$ cat src/rtl/mem_arb_pkg.sv
// Shared types and constants for the unified-memory data-port arbiter.
// The request struct is sized for a 32-bit word and a 32-bit byte address.
package mem_arb_pkg;

    localparam int MEM_ADDR_WIDTH = 32;
    localparam int MEM_DATA_WIDTH = 32;

    localparam logic [3:0] WIDTH_BYTE = 4'd1;
    localparam logic [3:0] WIDTH_HALF = 4'd2;
    localparam logic [3:0] WIDTH_WORD = 4'd4;

    typedef enum logic [1:0] {
        IDLE,
        ISSUE,
        WAIT,
        RESP
    } arb_state_t;

    typedef struct packed {
        logic [MEM_ADDR_WIDTH-1:0] addr;
        logic                      we;
        logic [3:0]                width;
        logic [MEM_DATA_WIDTH-1:0] wdata;
    } mem_req_t;

endpackage

$ cat src/rtl/rr_arbiter2.sv
// Two-input round-robin picker; a tie goes to the port that did not win last.
// Kept generic so the instruction port can reuse it.
module rr_arbiter2
    import mem_arb_pkg::*;
(
    input  logic       clk,
    input  logic       reset,
    input  logic [1:0] valid,
    input  logic       advance,
    output logic [1:0] grant
);

    logic last_grant;

    always_comb begin
        grant = 2'b00;
        case (valid)
            2'b01:   grant = 2'b01;
            2'b10:   grant = 2'b10;
            2'b11:   grant = last_grant ? 2'b01 : 2'b10;
            default: grant = 2'b00;
        endcase
    end

    // Reset value 1 makes port 0 win the first tie.
    always_ff @(posedge clk) begin
        if (reset) begin
            last_grant <= 1'b1;
        end else if (advance && (grant != 2'b00)) begin
            last_grant <= grant[1];
        end
    end

endmodule

$ cat src/rtl/data_port_arbiter.sv
// Round-robin arbiter sharing the memory data port between the LSU (port 0)
// and the debug/loader master (port 1). Optional grant counters: DATA_PORT_ARB_PERF_CNT_EN.
module data_port_arbiter
    import mem_arb_pkg::*;
#(
    parameter int DATA_WIDTH = MEM_DATA_WIDTH,
    parameter int ADDR_WIDTH = MEM_ADDR_WIDTH,
    parameter int RD_LATENCY = 1
) (
    input  logic                  clk,
    input  logic                  reset,

    input  logic                  r0_valid,
    output logic                  r0_ready,
    input  logic [ADDR_WIDTH-1:0] r0_addr,
    input  logic                  r0_we,
    input  logic [3:0]            r0_width,
    input  logic [DATA_WIDTH-1:0] r0_wdata,
    output logic                  r0_resp_valid,
    output logic [DATA_WIDTH-1:0] r0_rdata,

    input  logic                  r1_valid,
    output logic                  r1_ready,
    input  logic [ADDR_WIDTH-1:0] r1_addr,
    input  logic                  r1_we,
    input  logic [3:0]            r1_width,
    input  logic [DATA_WIDTH-1:0] r1_wdata,
    output logic                  r1_resp_valid,
    output logic [DATA_WIDTH-1:0] r1_rdata,

`ifdef DATA_PORT_ARB_PERF_CNT_EN
    output logic [31:0]           grant_cnt0,
    output logic [31:0]           grant_cnt1,
`endif

    output logic [ADDR_WIDTH-1:0] mem_addr,
    output logic                  mem_we,
    output logic [3:0]            mem_width,
    output logic [DATA_WIDTH-1:0] mem_wdata,
    input  logic [DATA_WIDTH-1:0] mem_rdata
);

    arb_state_t            state;
    arb_state_t            next_state;
    mem_req_t              issue_q;
    mem_req_t              req0;
    mem_req_t              req1;
    logic                  issue_port;
    logic [1:0]            wait_cnt;
    logic [DATA_WIDTH-1:0] rdata_q;
    logic [1:0]            valid;
    logic [1:0]            grant;
    logic                  accept_en;

    assign valid     = {r1_valid, r0_valid};
    assign accept_en = (state == IDLE) && !reset;
    assign req0      = '{addr: r0_addr, we: r0_we, width: r0_width, wdata: r0_wdata};
    assign req1      = '{addr: r1_addr, we: r1_we, width: r1_width, wdata: r1_wdata};

    rr_arbiter2 u_rr (
        .clk     (clk),
        .reset   (reset),
        .valid   (valid),
        .advance (accept_en),
        .grant   (grant)
    );

    always_comb begin
        next_state = state;
        case (state)
            IDLE:    if (valid != 2'b00) next_state = ISSUE;
            ISSUE:   next_state = (issue_q.we || (RD_LATENCY == 0)) ? RESP : WAIT;
            WAIT:    if (wait_cnt == 2'd0) next_state = RESP;
            RESP:    next_state = IDLE;
            default: next_state = IDLE;
        endcase
    end

    // Reset gates every strobe combinationally so a write issued in the
    // reset cycle never reaches memory and no response escapes.
    always_comb begin
        r0_ready      = accept_en && grant[0];
        r1_ready      = accept_en && grant[1];
        mem_addr      = issue_q.addr;
        mem_width     = issue_q.width;
        mem_wdata     = issue_q.wdata;
        mem_we        = (state == ISSUE) && issue_q.we && !reset;
        r0_resp_valid = (state == RESP) && !issue_port && !reset;
        r1_resp_valid = (state == RESP) && issue_port && !reset;
        r0_rdata      = r0_resp_valid ? rdata_q : '0;
        r1_rdata      = r1_resp_valid ? rdata_q : '0;
    end

    always_ff @(posedge clk) begin
        if (reset) begin
            state      <= IDLE;
            issue_q    <= '0;
            issue_port <= 1'b0;
            wait_cnt   <= 2'd0;
            rdata_q    <= '0;
        end else begin
            state <= next_state;
            if ((state == IDLE) && (valid != 2'b00)) begin
                issue_q    <= grant[1] ? req1 : req0;
                issue_port <= grant[1];
            end
            if (state == ISSUE) begin
                wait_cnt <= 2'(RD_LATENCY - 1);
            end else if (state == WAIT) begin
                wait_cnt <= wait_cnt - 2'd1;
            end
            // Read data is valid at the memory in the last cycle before RESP.
            if (next_state == RESP) begin
                rdata_q <= issue_q.we ? '0 : mem_rdata;
            end
        end
    end

`ifdef DATA_PORT_ARB_PERF_CNT_EN
    always_ff @(posedge clk) begin
        if (reset) begin
            grant_cnt0 <= 32'd0;
            grant_cnt1 <= 32'd0;
        end else begin
            if (r0_ready && (grant_cnt0 != 32'hFFFF_FFFF)) grant_cnt0 <= grant_cnt0 + 32'd1;
            if (r1_ready && (grant_cnt1 != 32'hFFFF_FFFF)) grant_cnt1 <= grant_cnt1 + 32'd1;
        end
    end
`endif

endmodule

$ cat config.mk
export PLATFORM = asap7
export DESIGN_NAME = data_port_arbiter
export DESIGN_NICKNAME = d
export VERILOG_FILES = /design/src/rtl/mem_arb_pkg.sv /design/src/rtl/rr_arbiter2.sv /design/src/rtl/data_port_arbiter.sv
export SDC_FILE = /design/constraint.sdc
export NUM_CORES = 1
export LEC_CHECK = 0
export BUFFER_PORTS_ARGS = -buffer_cell BUFx2_ASAP7_75t_R
export CAP_MARGIN = 20
export CORE_MARGIN = 1
export CORE_UTILIZATION = 52
export CORNER = BC
export DETAILED_ROUTE_END_ITERATION = 10
export PLACE_DENSITY = 0.87
export SETUP_SLACK_MARGIN = 30.0
export SLEW_MARGIN = 20
export SYNTH_ARGS = -nofsm -noshare
export SYNTH_HDL_FRONTEND = slang
export SYNTH_SLANG_ARGS = --single-unit
$ cat constraint.sdc
# times in ps, capacitances in fF
create_clock -name clk -period 310 [get_ports clk]
set_input_delay 62 -clock clk [delete_from_list [all_inputs] [get_ports clk]]
set_output_delay 62 -clock clk [all_outputs]
set_load 1 [all_outputs]
## Yosys cells after proc, flatten, opt, wreduce, memory -nomap -nowiden

Index checks and enable logic that the tools add are counted.

| cells by class | value |
|---|---|
| shifts and indexed selects | 0 |
| multiply operators | 0 |
| $add $sub $neg | 1 |
| divide/modulo/power cells | 0 |
| $lt $le $gt $ge | 0 |
| muxes and demuxes | 10 |
| reduce and logical (&&, ||, !) cells | 18 |
| bitwise gates (word level) | 0 |
| eq/ne operators | 7 |

Operators by type and width:

| cell | number |
|---|---|
| $mux 32 | 3 |
| $mux 69 | 1 |
| $logic_and 1x1->1 | 11 |
| $eq 2x2->1 const B | 5 |
| $pmux 2 s4 | 1 |
| $mux 2 | 3 |
| $pmux 2 s3 | 1 |
| $eq 2x1->1 const B | 2 |
| $logic_not 2->1 | 2 |
| $reduce_bool 2->1 | 2 |
| $logic_not 1->1 | 2 |
| $reduce_or 2->1 | 1 |
| $sub 2x1->2 const B | 1 |
| $mux 1 | 1 |

| storage, ports and cells | value |
|---|---|
| word-level logic and storage cells | 45 |
| register bits after elaboration | 107 |
| memories kept | 0 |
| latch bits | 0 |
| bits in writable memories | 0 |
| ROM bits | 0 |
| output and inout bits | 137 |

## Logic depth before layout (Yosys ltp)

Gate-level depths: netlist (run 1).

| depth | value |
|---|---|
| depth after elaboration | 4 |
| depth in mapped cells | 7 |
| mapped depth without buffers | 4 |

## Modules after synthesis

From an unflattened synthesis (run 1), not the netlist that was laid out.

| unflattened totals | value |
|---|---|
| cells, all modules | 744 |
| area, all modules | 88.092 µm² |

Modules (own cells, without submodules):

| module | cells an instance | area each (µm²) | instances | seq. area each (µm²) |
|---|---|---|---|---|
| data_port_arbiter | 735 | 87.159 | 1 | 30.910 |
| rr_arbiter2 | 9 | 0.933 | 1 | 0.292 |

## Worst setup path after synthesis (run 1)

Ideal clock, no wire load.

| timing path | value |
|---|---|
| path type | input -> output |
| from | input port r0_valid |
| to | output port r0_ready |
| required time | 248.0 ps |
| buffers on the path | 2 |
| setup slack | 92.3 ps |
| arrival | 155.7 ps |
| stages on the path | 6 |
| cells stage by stage | INVx1 -> OA21x2 -> BUFx2 -> BUFx2 -> OR3x1 -> INVx1 |

| on the way | value |
|---|---|
| longest elaborated chain between the ends | 3 |
| elaborated cells on any way between the ends | 5 |

RTL lines:

| what | RTL line | RTL |
|---|---|---|
| start: declaration | data_port_arbiter.sv:13 | `input logic r0_valid,` |
| $eq 2x2->1 / $eq 2x1->1 (equally long branches) | rr_arbiter2.sv:17 | `case (valid)` |
| $pmux 2 s3 * | rr_arbiter2.sv:17 |  |
| $logic_and 1x1->1 * | data_port_arbiter.sv:82 | `r0_ready = accept_en && grant[0];` |
| end: declaration | data_port_arbiter.sv:14 | `output logic r0_ready,` |

Mark *: on every way between the ends. The rest lies on a longest branch, timed or not.

## Worst setup path after layout (run 1)

| timing path | value |
|---|---|
| from | register state[0] |
| to | output port r1_rdata[26] |

| on the way | value |
|---|---|
| longest elaborated chain between the ends | 4 |

RTL lines:

| what | RTL line | RTL |
|---|---|---|
| start: declaration | data_port_arbiter.sv:43 | `arb_state_t state;` |
| start signal: assignment | data_port_arbiter.sv:102 | `state <= next_state;` |
| $eq 2x2->1 | data_port_arbiter.sv:89 | `r1_resp_valid = (state == RESP) && issue_port && !reset;` |
| $logic_and 1x1->1 (2 in series) | data_port_arbiter.sv:89 |  |
| $mux 32 | data_port_arbiter.sv:91 | `r1_rdata = r1_resp_valid ? rdata_q : '0;` |
| end: declaration | data_port_arbiter.sv:29 | `output logic [DATA_WIDTH-1:0] r1_rdata,` |

Every way passes these cells.

==> flow_summary.json, run 1 <==
{
  "grt_setup_unrepaired": "false",
  "m3_usage_pct": 18.24,
  "relSlewSlack_pct": 51.30,
  "routed_wl_um": 1938,
  "final_hold_viol_count": 0,
  "grt_busiest_layer": "M2",
  "ir_drop_mv": 5.951,
  "final_cell_mix": "314 x BUFx2, 112 x INVx1, 105 x DFFHQNx1",
  "grt_max_degree": 141,
  "clkTransAtPathRegs_ps": 22,
  "antenna_cells": 0,
  "worst_clock_skew_ps": 3.308,
  "worstPathRequired_ps": 248,
  "syn_inst": 747,
  "die_w_um": 14.72,
  "dr_total_vias": 6639,
  "rrSetupSlack_ps": 79,
  "critPathMaxFanout": 33,
  "hp-class": "in2reg",
  "layout_commonest_cell": "BUFx2",
  "root_buffer": "BUFx4",
  "syn_area_per_cell_um2": 0.1126,
  "clk_path_buf_depth": 2,
  "cts_tree": "built",
  "grt-ovfl-total": 0,
  "worstSetupPathType": "reg2out",
  "drv_slew": 0,
  "yosysTopAreaCell": "DFFHQNx1",
  "crit_path_end_kind": "output pin",
  "worst_slew_pin_slew_ps": 155.9,
  "grt_usage_pct": 10.67,
  "design_area_um2": 103.3,
  "cpMaxStageDelayCell": "DFFHQNx2",
  "period_needed_ps": 269.4,
  "core.rowCount": 46,
  "pwr_density_cell_mw_per_mm2": 19930,
  "holdPathEnd": "rdata_q[6]",
  "cp.arrival_ps": 207,
  "ant_nets": 0,
  "numCtsBuffers": 9,
  "area_growth_pct": 22.79,
  "syn_area_um2": 84.13,
  "ys_seq_area_share_pct": 37.09,
  "timing.fmax_ghz": 3.711,
  "fin_setup_tns_ps": 0,
  "ys_ff_latch": 107,
  "rr_worst_depth": 5,
  "hold_path_depth": 2,
  "dr.pass1.iters": 4,
  "dp_hpwl_um": 1456,
  "ctsHtreeMaxLevel": 3,
  "yosys.area.top_type_share_pct": 37.09,
  "drt_iter0_markers": 230,
  "rr_endpoint": "rdata_q[29]",
  "use_m4_pct": 6.874,
  "place.gp.congestion": 0.5618,
  "r2r-start": "state[1]",
  "grt_util_m2_pct": 21.31,
  "portBuffers": 310,
  "leakagePower_nw": 63.22,
  "placed_area_um2": 101.2,
  "die_area_um2": 216.6,
  "slowest_delay_ps": 52,
  "drive_gt1_share_pct": 50.94,
  "fin_crit_sh_pct": 86.92,
  "viasPerCell": 6.311,
  "grt_first_pass_wirelength_um": 2957,
  "synthesis.nets": 921,
  "synth_cell_types": 23,
  "start_kind": "flop",
  "core_um2": 157.6,
  "wl_per_cell_um": 1.842,
  "fill_cells": 827,
  "io_pins": 311,
  "cts_sinks": 107,
  "multi_input_area_um2": 38.45,
  "die_height_um": 14.72,
  "crit_chain": "OR4x1, BUFx6f, NOR2x1, BUFx2",
  "clk_latency_ps": 49,
  "finalSetupViolCount": 0,
  "drv_cap": 0,
  "start_util_pct": 53.38,
  "hold_start": "mem_rdata[6]",
  "drc": 0,
  "nets": 1129,
  "grt_pass1_vias": 6344,
  "seq_area_um2": 31.23,
  "status": "finished clean",
  "synth.area.top_cells": "DFFHQNx1 37%, OA211x2 9.7%, BUFx2 9.4%",
  "ys.warnings.count": 1
}
[power breakdown]
part / switching (mW) / total, mW / internal, mW
sequential: 0.109 / 0.866 / 0.757
combinational: 0.401 / 0.912 / 0.511
clock: 0.164 / 0.282 / 0.117
[cell type report]
class	instances	area share, %
inverters	114	4.855
flip-flops and latches	107	30.23
repair buffers	322	23.51
well taps	92	2.597
clock inverters	1	0.07057
clock buffers	15	1.510
multi-input cells	401	37.22
[kinds of logic after synthesis]
kind of cell           Yosys count  synth area share, %
AND/OR/NAND/NOR                220                23.02
buffers and inverters          239                17.21
XOR/XNOR                         2               0.3813
AO/OA/AOI/OAI                  179                22.31
flip-flops                     107                37.09
[state kept, by name, summed over array words and instances, names as in the netlist]
name and flops:
rdata_q 32, u_rr.last_grant 1, mem_wdata 32, issue_port 1, mem_width 4, issue_q 1, state 2, mem_addr 32
wait_cnt 2
[metrics by stage]
stage | power [mW] | setup WS, ps | utilization (%) | cells | hold WS [ps]
CTS | 2.037 | 35.46 | 65.25 | 1047 | 20.37
finish | 2.059 | 40.56 | 65.54 | 1052 | 22.77
global route | 2.131 | 36.68 | 65.54 | 1052 | 18.63
global placement | 1.764 | 76.01 | 64.21 | 1031 | 52.31
floorplan | 1.672 | 92.33 | - | 747 | 51.59
detailed placement | 1.771 | 75.19 | 64.21 | 1031 | 52.48
[synthesized netlist by cell type, drive strengths merged]
cell type	instances
XOR2	1
DFFHQN	107
OAI21	2
AO21	72
AND2	74
AND4	1
OR4	3
AND3	6
INV	114
XNOR2	1
AOI21	1
BUF	125
NAND2	69
OA211	70
NOR2	65
OA21	1
AO32	33
OR3	2
[critical path, delay by kind of cell, from the launching register on]
family / cells / cell delay, ps
flip-flops: 1 / 52
AND/OR/NAND/NOR: 2 / 46
buffers and inverters: 2 / 38
[metal layers]
| layer | vias to the layer above | routed length, um |
|---|---|---|
| M5 | 0 | 204 |
| M2 | 3229 | 637 |
| M6 | 0 | 0 |
| M4 | 186 | 301 |
| M3 | 472 | 794 |
| M1 | 2752 | - |
| M7 | - | 0 |
[timing repair]
action                     in CTS  in global routing
gates resized for setup         0                  2
setup buffers                   0                  5
hold buffers                    0                  0
setup endpoints to repair       0                 57
[worst max path at each step]
| stage | cells past startpoint | to | start | slack [ps] |
|---|---|---|---|---|
| 2_1_floorplan | 6 | r0_ready | r0_valid | 92 |
| 3_3_place_gp | 5 | r0_rdata[18] | reset | 76 |
| 3_5_place_dp | 5 | r0_rdata[16] | reset | 75 |
| 4_1_cts | 4 | r0_rdata[16] | state[0] | 35 |
| 5_1_grt | 4 | r0_rdata[8] | state[0] | 37 |
| 6_report | 4 | r1_rdata[26] | state[0] | 41 |
No activity file was read; power rests on OpenSTA's default activity.
==> run 2: changes to the inputs <==
CORE_UTILIZATION = 54   (was 52)
CTS_BUF_LIST = BUFx4_ASAP7_75t_R BUFx8_ASAP7_75t_R   (was default)
PLACE_DENSITY = 0.9   (was 0.87)
==> flow_summary.json, run 2 (same netlist as run 1, synthesis figures left out) <==
{
  "design_area_um2": 102.9,
  "finalSetupViolCount": 0,
  "place_ws_ps": 65.11,
  "layout_commonest_cell": "BUFx2",
  "drc": 0,
  "wl_m2_um": 630,
  "hold_start": "mem_rdata[7]",
  "combPwrFrac_pct": 43.9,
  "clkTransAtPathRegs_ps": 23,
  "dp_hpwl_um": 1510,
  "clk_path_buf_depth": 2,
  "start_kind": "flop",
  "grt_pass1_vias": 6269,
  "period_needed_ps": 269.0,
  "numCtsBuffers": 9,
  "start_util_pct": 55.75,
  "die_area_um2": 209.7,
  "multi_input_area_um2": 38.45,
  "critPathMaxFanout": 31,
  "rr_endpoint": "rdata_q[12]",
  "dr.max_layer_used": "M5",
  "dr.pass1.iters": 3,
  "worst_clock_skew_ps": 3.221,
  "core.rowCount": 45,
  "ant_nets": 0,
  "holdPathEnd": "rdata_q[7]",
  "routed_wl_um": 1976,
  "m3_length_um": 828,
  "place.gp.congestion": 0.5676,
  "hp-class": "in2reg",
  "grt_usage_pct": 11.32,
  "r2r-start": "state[1]",
  "root_buffer": "BUFx4",
  "grt-ovfl-total": 0,
  "worstPathRequired_ps": 248,
  "grt_first_pass_wirelength_um": 3059,
  "antenna_cells": 0,
  "switching_power_mw": 0.6892,
  "seq_area_um2": 31.23,
  "io_pins": 311,
  "viasPerCell": 6.333,
  "cts_sinks": 107,
  "pwr_density_cell_mw_per_mm2": 19750,
  "ctsHtreeMaxLevel": 3,
  "crit_chain": "OR4x1, BUFx6f, NOR2x1, BUFx2",
  "timing.fmax_ghz": 3.717,
  "slowest_delay_ps": 51,
  "status": "finished clean",
  "fin_ws_ps": 40.99,
  "grt_setup_unrepaired": "false",
  "placed_area_um2": 101.1,
  "crit_path_end_kind": "output pin",
  "ir_drop_mv": 6.924,
  "drv_cap": 0,
  "cpMaxStageDelayCell": "DFFHQNx2",
  "fin_setup_tns_ps": 0,
  "hold_path_depth": 2,
  "nets": 1131,
  "clk_latency_ps": 50,
  "clkPwrFrac_pct": 13.5,
  "die_height_um": 14.48,
  "dr_wl_m4_um": 305,
  "internal_power_mw": 1.344,
  "fill_cells": 827,
  "drive_gt1_share_pct": 51.04,
  "grt_max_degree": 73,
  "dr_total_vias": 6662,
  "relSlewSlack_pct": 53.37,
  "p_sw_share_pct": 33.89,
  "p_seq_share_pct": 42.6,
  "rrSetupSlack_ps": 87,
  "drv_slew": 0,
  "fin_crit_sh_pct": 86.78,
  "core_um2": 150.9,
  "final_cell_mix": "310 x BUFx2, 112 x INVx1, 105 x DFFHQNx1",
  "wl_per_cell_um": 1.878,
  "worstSetupPathType": "reg2out",
  "final_hold_viol_count": 0,
  "area_growth_pct": 22.37,
  "utilization_pct": 68.22,
  "rr_worst_depth": 5,
  "cp.arrival_ps": 207,
  "worst_slew_pin_slew_ps": 149.2,
  "portBuffers": 310,
  "leakagePower_nw": 62.73,
  "drt_iter0_markers": 155,
  "cts_tree": "built",
  "die_w_um": 14.48
}
[run 2: cell count changes in the layout (fill, tap and decap cells not counted), sizes merged]
cell and delta:
BUF -3, INV +5
[run 2: metrics by stage]
stage	power (mW)	std cells	hold WS, ps
after floorplan	1.672	747	51.59
after global placement	1.759	1033	52.37
after detailed placement	1.766	1033	52.58
after CTS	2.025	1049	20.37
after global routing	2.106	1052	18.15
final	2.034	1052	21.42
[run 2: power by group through the flow]
| stage | clock [mW] | sequential [mW] | combinational, mW |
|---|---|---|---|
| 3_5_place_dp | 0 | 0.894 | 0.872 |
| 2_1_floorplan | 0 | 0.873 | 0.799 |
| 3_3_place_gp | 0 | 0.893 | 0.866 |
| 6_report | 0.275 | 0.866 | 0.892 |
| 5_1_grt | 0.292 | 0.875 | 0.939 |
| 4_1_cts | 0.279 | 0.873 | 0.873 |
[run 2: worst max path at each step]
stage / start / end / slack (ps) / cells past startpoint
after floorplan: r0_valid / r0_ready / 92 / 6
after global placement: reset / r1_rdata[17] / 68 / 5
after detailed placement: reset / r1_rdata[20] / 65 / 5
after CTS: state[0] / r1_rdata[20] / 30 / 4
after global routing: state[0] / r0_rdata[10] / 31 / 4
final: state[0] / r0_rdata[2] / 41 / 4
[run 2: worst max-delay path: cells and delay by family, from the launching register on]
family        cells  cell delay, ps
simple gates      2              52
flops             1              51
buf+inv           2              43
[run 2: timing repair]
item                                    4_1_cts  5_1_grt
setup buffers                                 0        3
resized for setup                             2        0
endpoints found under the setup margin       56       56
hold buffers                                  0        0
[run 2: metal layers]
metal | GRT usage [%] | vias up
M7 | 0 | -
M6 | 0 | 0
M3 | 19.89 | 496
M2 | 21.80 | 3211
M5 | 7.603 | 0
M4 | 7.167 | 199
M1 | - | 2756
[run 2: area by class of cell]
class                           instances  share of cell area [%]
Tap cell                               90                   2.549
Clock inverter                          6                  0.4674
Multi-Input combinational cell        401                   37.35
Clock buffer                           10                   1.062
Timing Repair Buffer                  324                   23.37
Sequential cell                       107                   30.34
Inverter                              114                   4.872
==> run 3: changes to the inputs <==
ABC_AREA = 1   (was default)
CORE_UTILIZATION = 56   (was 54)
PLACE_DENSITY = 0.89   (was 0.9)
==> flow_summary.json, run 3 <==
{
  "status": "finished clean",
  "drc": 0,
  "p_sw_share_pct": 36.48,
  "core.rowCount": 50,
  "ant_nets": 0,
  "crit_path_end_kind": "output pin",
  "cp.arrival_ps": 207,
  "pwr_density_cell_mw_per_mm2": 14250,
  "root_buffer": "BUFx4",
  "ys_seq_area_share_pct": 29.98,
  "hp-class": "in2reg",
  "syn_area_um2": 104.1,
  "worstPathRequired_ps": 248,
  "place.gp.congestion": 0.5709,
  "numCtsBuffers": 9,
  "worstSetupPathType": "reg2out",
  "clkTransAtPathRegs_ps": 25,
  "wl_per_cell_um": 1.747,
  "die_height_um": 15.63,
  "syn_inst": 918,
  "routed_wl_um": 2144,
  "grt_usage_pct": 10.59,
  "utilization_pct": 66.61,
  "area_growth_pct": 17.09,
  "core_um2": 183.0,
  "clk_path_buf_depth": 2,
  "yosysMostFrequentCell": "INVx1",
  "final_cell_mix": "310 x BUFx2, 172 x INVx1, 107 x DFFHQNx1",
  "report.power.total_mw": 1.737,
  "nets": 1296,
  "dr_total_vias": 7598,
  "syn_area_per_cell_um2": 0.1134,
  "io_pins": 311,
  "grt_setup_unrepaired": "false",
  "synth.area.top_cells": "DFFHQNx1 30%, AOI21x1 12%, OAI21x1 11%",
  "combPwrFrac_pct": 44.2,
  "grt_first_pass_wirelength_um": 3378,
  "critPathMaxFanout": 22,
  "grt_pass1_vias": 7209,
  "p_seq_share_pct": 39.9,
  "drt_iter0_markers": 194,
  "internal_power_mw": 1.103,
  "clkPwrFrac_pct": 15.9,
  "viasPerCell": 6.192,
  "fin_cells": 1227,
  "drive_gt1_share_pct": 43.66,
  "ir_drop_mv": 4.910,
  "grt-ovfl-total": 0,
  "yosysTopAreaCell": "DFFHQNx1",
  "dp_hpwl_um": 1702,
  "synthesis.nets": 1092,
  "clk_latency_ps": 50,
  "finalSetupViolCount": 0,
  "period_needed_ps": 268.7,
  "switching_power_mw": 0.6335,
  "worst_slew_pin_slew_ps": 312.3,
  "cts_setup_buffers": 0,
  "grt_max_degree": 80,
  "startpoint": "state[1]",
  "synth_cell_types": 24,
  "placedCellCount": 1211,
  "fin_setup_tns_ps": 0,
  "fin_crit_sh_pct": 86.66,
  "cts_tree": "built",
  "r2r-start": "state[1]",
  "start_kind": "flop",
  "die_area_um2": 244.4,
  "ys.flop_type": "DFFHQNx1",
  "worst_clock_skew_ps": 3.663,
  "async_flop_share_pct": 0,
  "ctsHtreeMaxLevel": 3,
  "layout_commonest_cell": "BUFx2",
  "portBuffers": 310,
  "dr.pass1.iters": 3,
  "cts_sinks": 107,
  "antenna_cells": 0,
  "start_util_pct": 56.88,
  "ctsResizeCount": 0,
  "hold_start": "r0_wdata[29]",
  "ys.warnings.count": 1,
  "yosys.area.top_type_share_pct": 29.98,
  "drv_slew": 0,
  "leakagePower_nw": 71.20,
  "drv_cap": 0,
  "final_hold_viol_count": 0,
  "ys_ff_latch": 107,
  "relSlewSlack_pct": 2.409,
  "synthTopCellsByCount": "173 x INVx1, 107 x DFFHQNx1, 104 x AOI21x1, 104 x BUFx2, 102 x OAI21x1",
  "die_w_um": 15.63,
  "timing.fmax_ghz": 3.722,
  "ctsHoldBuffers": 0
}
[run 3: stage by stage]
step	cell area [um^2]	hold WS, ps	setup slack, ps
after global placement	120.1	46.23	57.04
after CTS	121.8	22.33	30.66
final	121.9	24.31	41.34
after global routing	121.9	20.92	32.95
after detailed placement	120.1	46.58	52.84
after floorplan	104.1	44.72	89.95
[run 3: final timing paths]
check / to / slack [ps] / depth (start not counted)
setup reg to reg: mem_wdata[23] / 55 / 6
hold / removal: mem_wdata[29] / 24 / 3
setup / recovery: r1_rdata[25] / 41 / 5
hold reg to reg: mem_addr[26] / 47 / 3
[run 3: logic make-up after synthesis]
logic type | share of synthesized area (%)
buf+inv | 18.49
compound gates | 30.30
simple gates | 21.24
flops | 29.98
[run 3: layer usage]
| metal | up-vias | routed length (um) | track usage [%] | part of all wire [%] |
|---|---|---|---|---|
| M1 | 3172 | - | - | - |
| M3 | 527 | 939 | 19.38 | 44 |
| M6 | 2 | 0 | 0 | 0 |
| M2 | 3725 | 693 | 20.96 | 32 |
| M4 | 170 | 338 | 7.100 | 16 |
| M5 | 2 | 172 | 5.039 | 8.0 |
| M7 | - | 0 | 0 | 0 |
[run 3: critical path: stages (launching register included)]
cell	delay [ps]
DFFHQNx1	43
BUFx3	25
OR4x1	33
BUFx6f	23
NOR2x1	11
BUFx2	15
[run 3: power groups by stage]
stage / logic [mW] / clock network, mW / registers (mW)
after global placement: 0.736 / 0 / 0.714
after floorplan: 0.677 / 0 / 0.707
final: 0.768 / 0.276 / 0.693
after CTS: 0.744 / 0.279 / 0.693
after global routing: 0.783 / 0.293 / 0.697
after detailed placement: 0.743 / 0 / 0.715
[run 3: area by class of cell]
| class | instances | area (um^2) |
|---|---|---|
| tap | 100 | 2.916 |
| inverter | 176 | 7.815 |
| clock buffer | 10 | 1.021 |
| timing repair buffer | 328 | 24.58 |
| multi-input combinational | 500 | 53.65 |
| sequential | 107 | 31.20 |
| fill | 948 | 61.10 |
| clock inverter | 6 | 0.6853 |
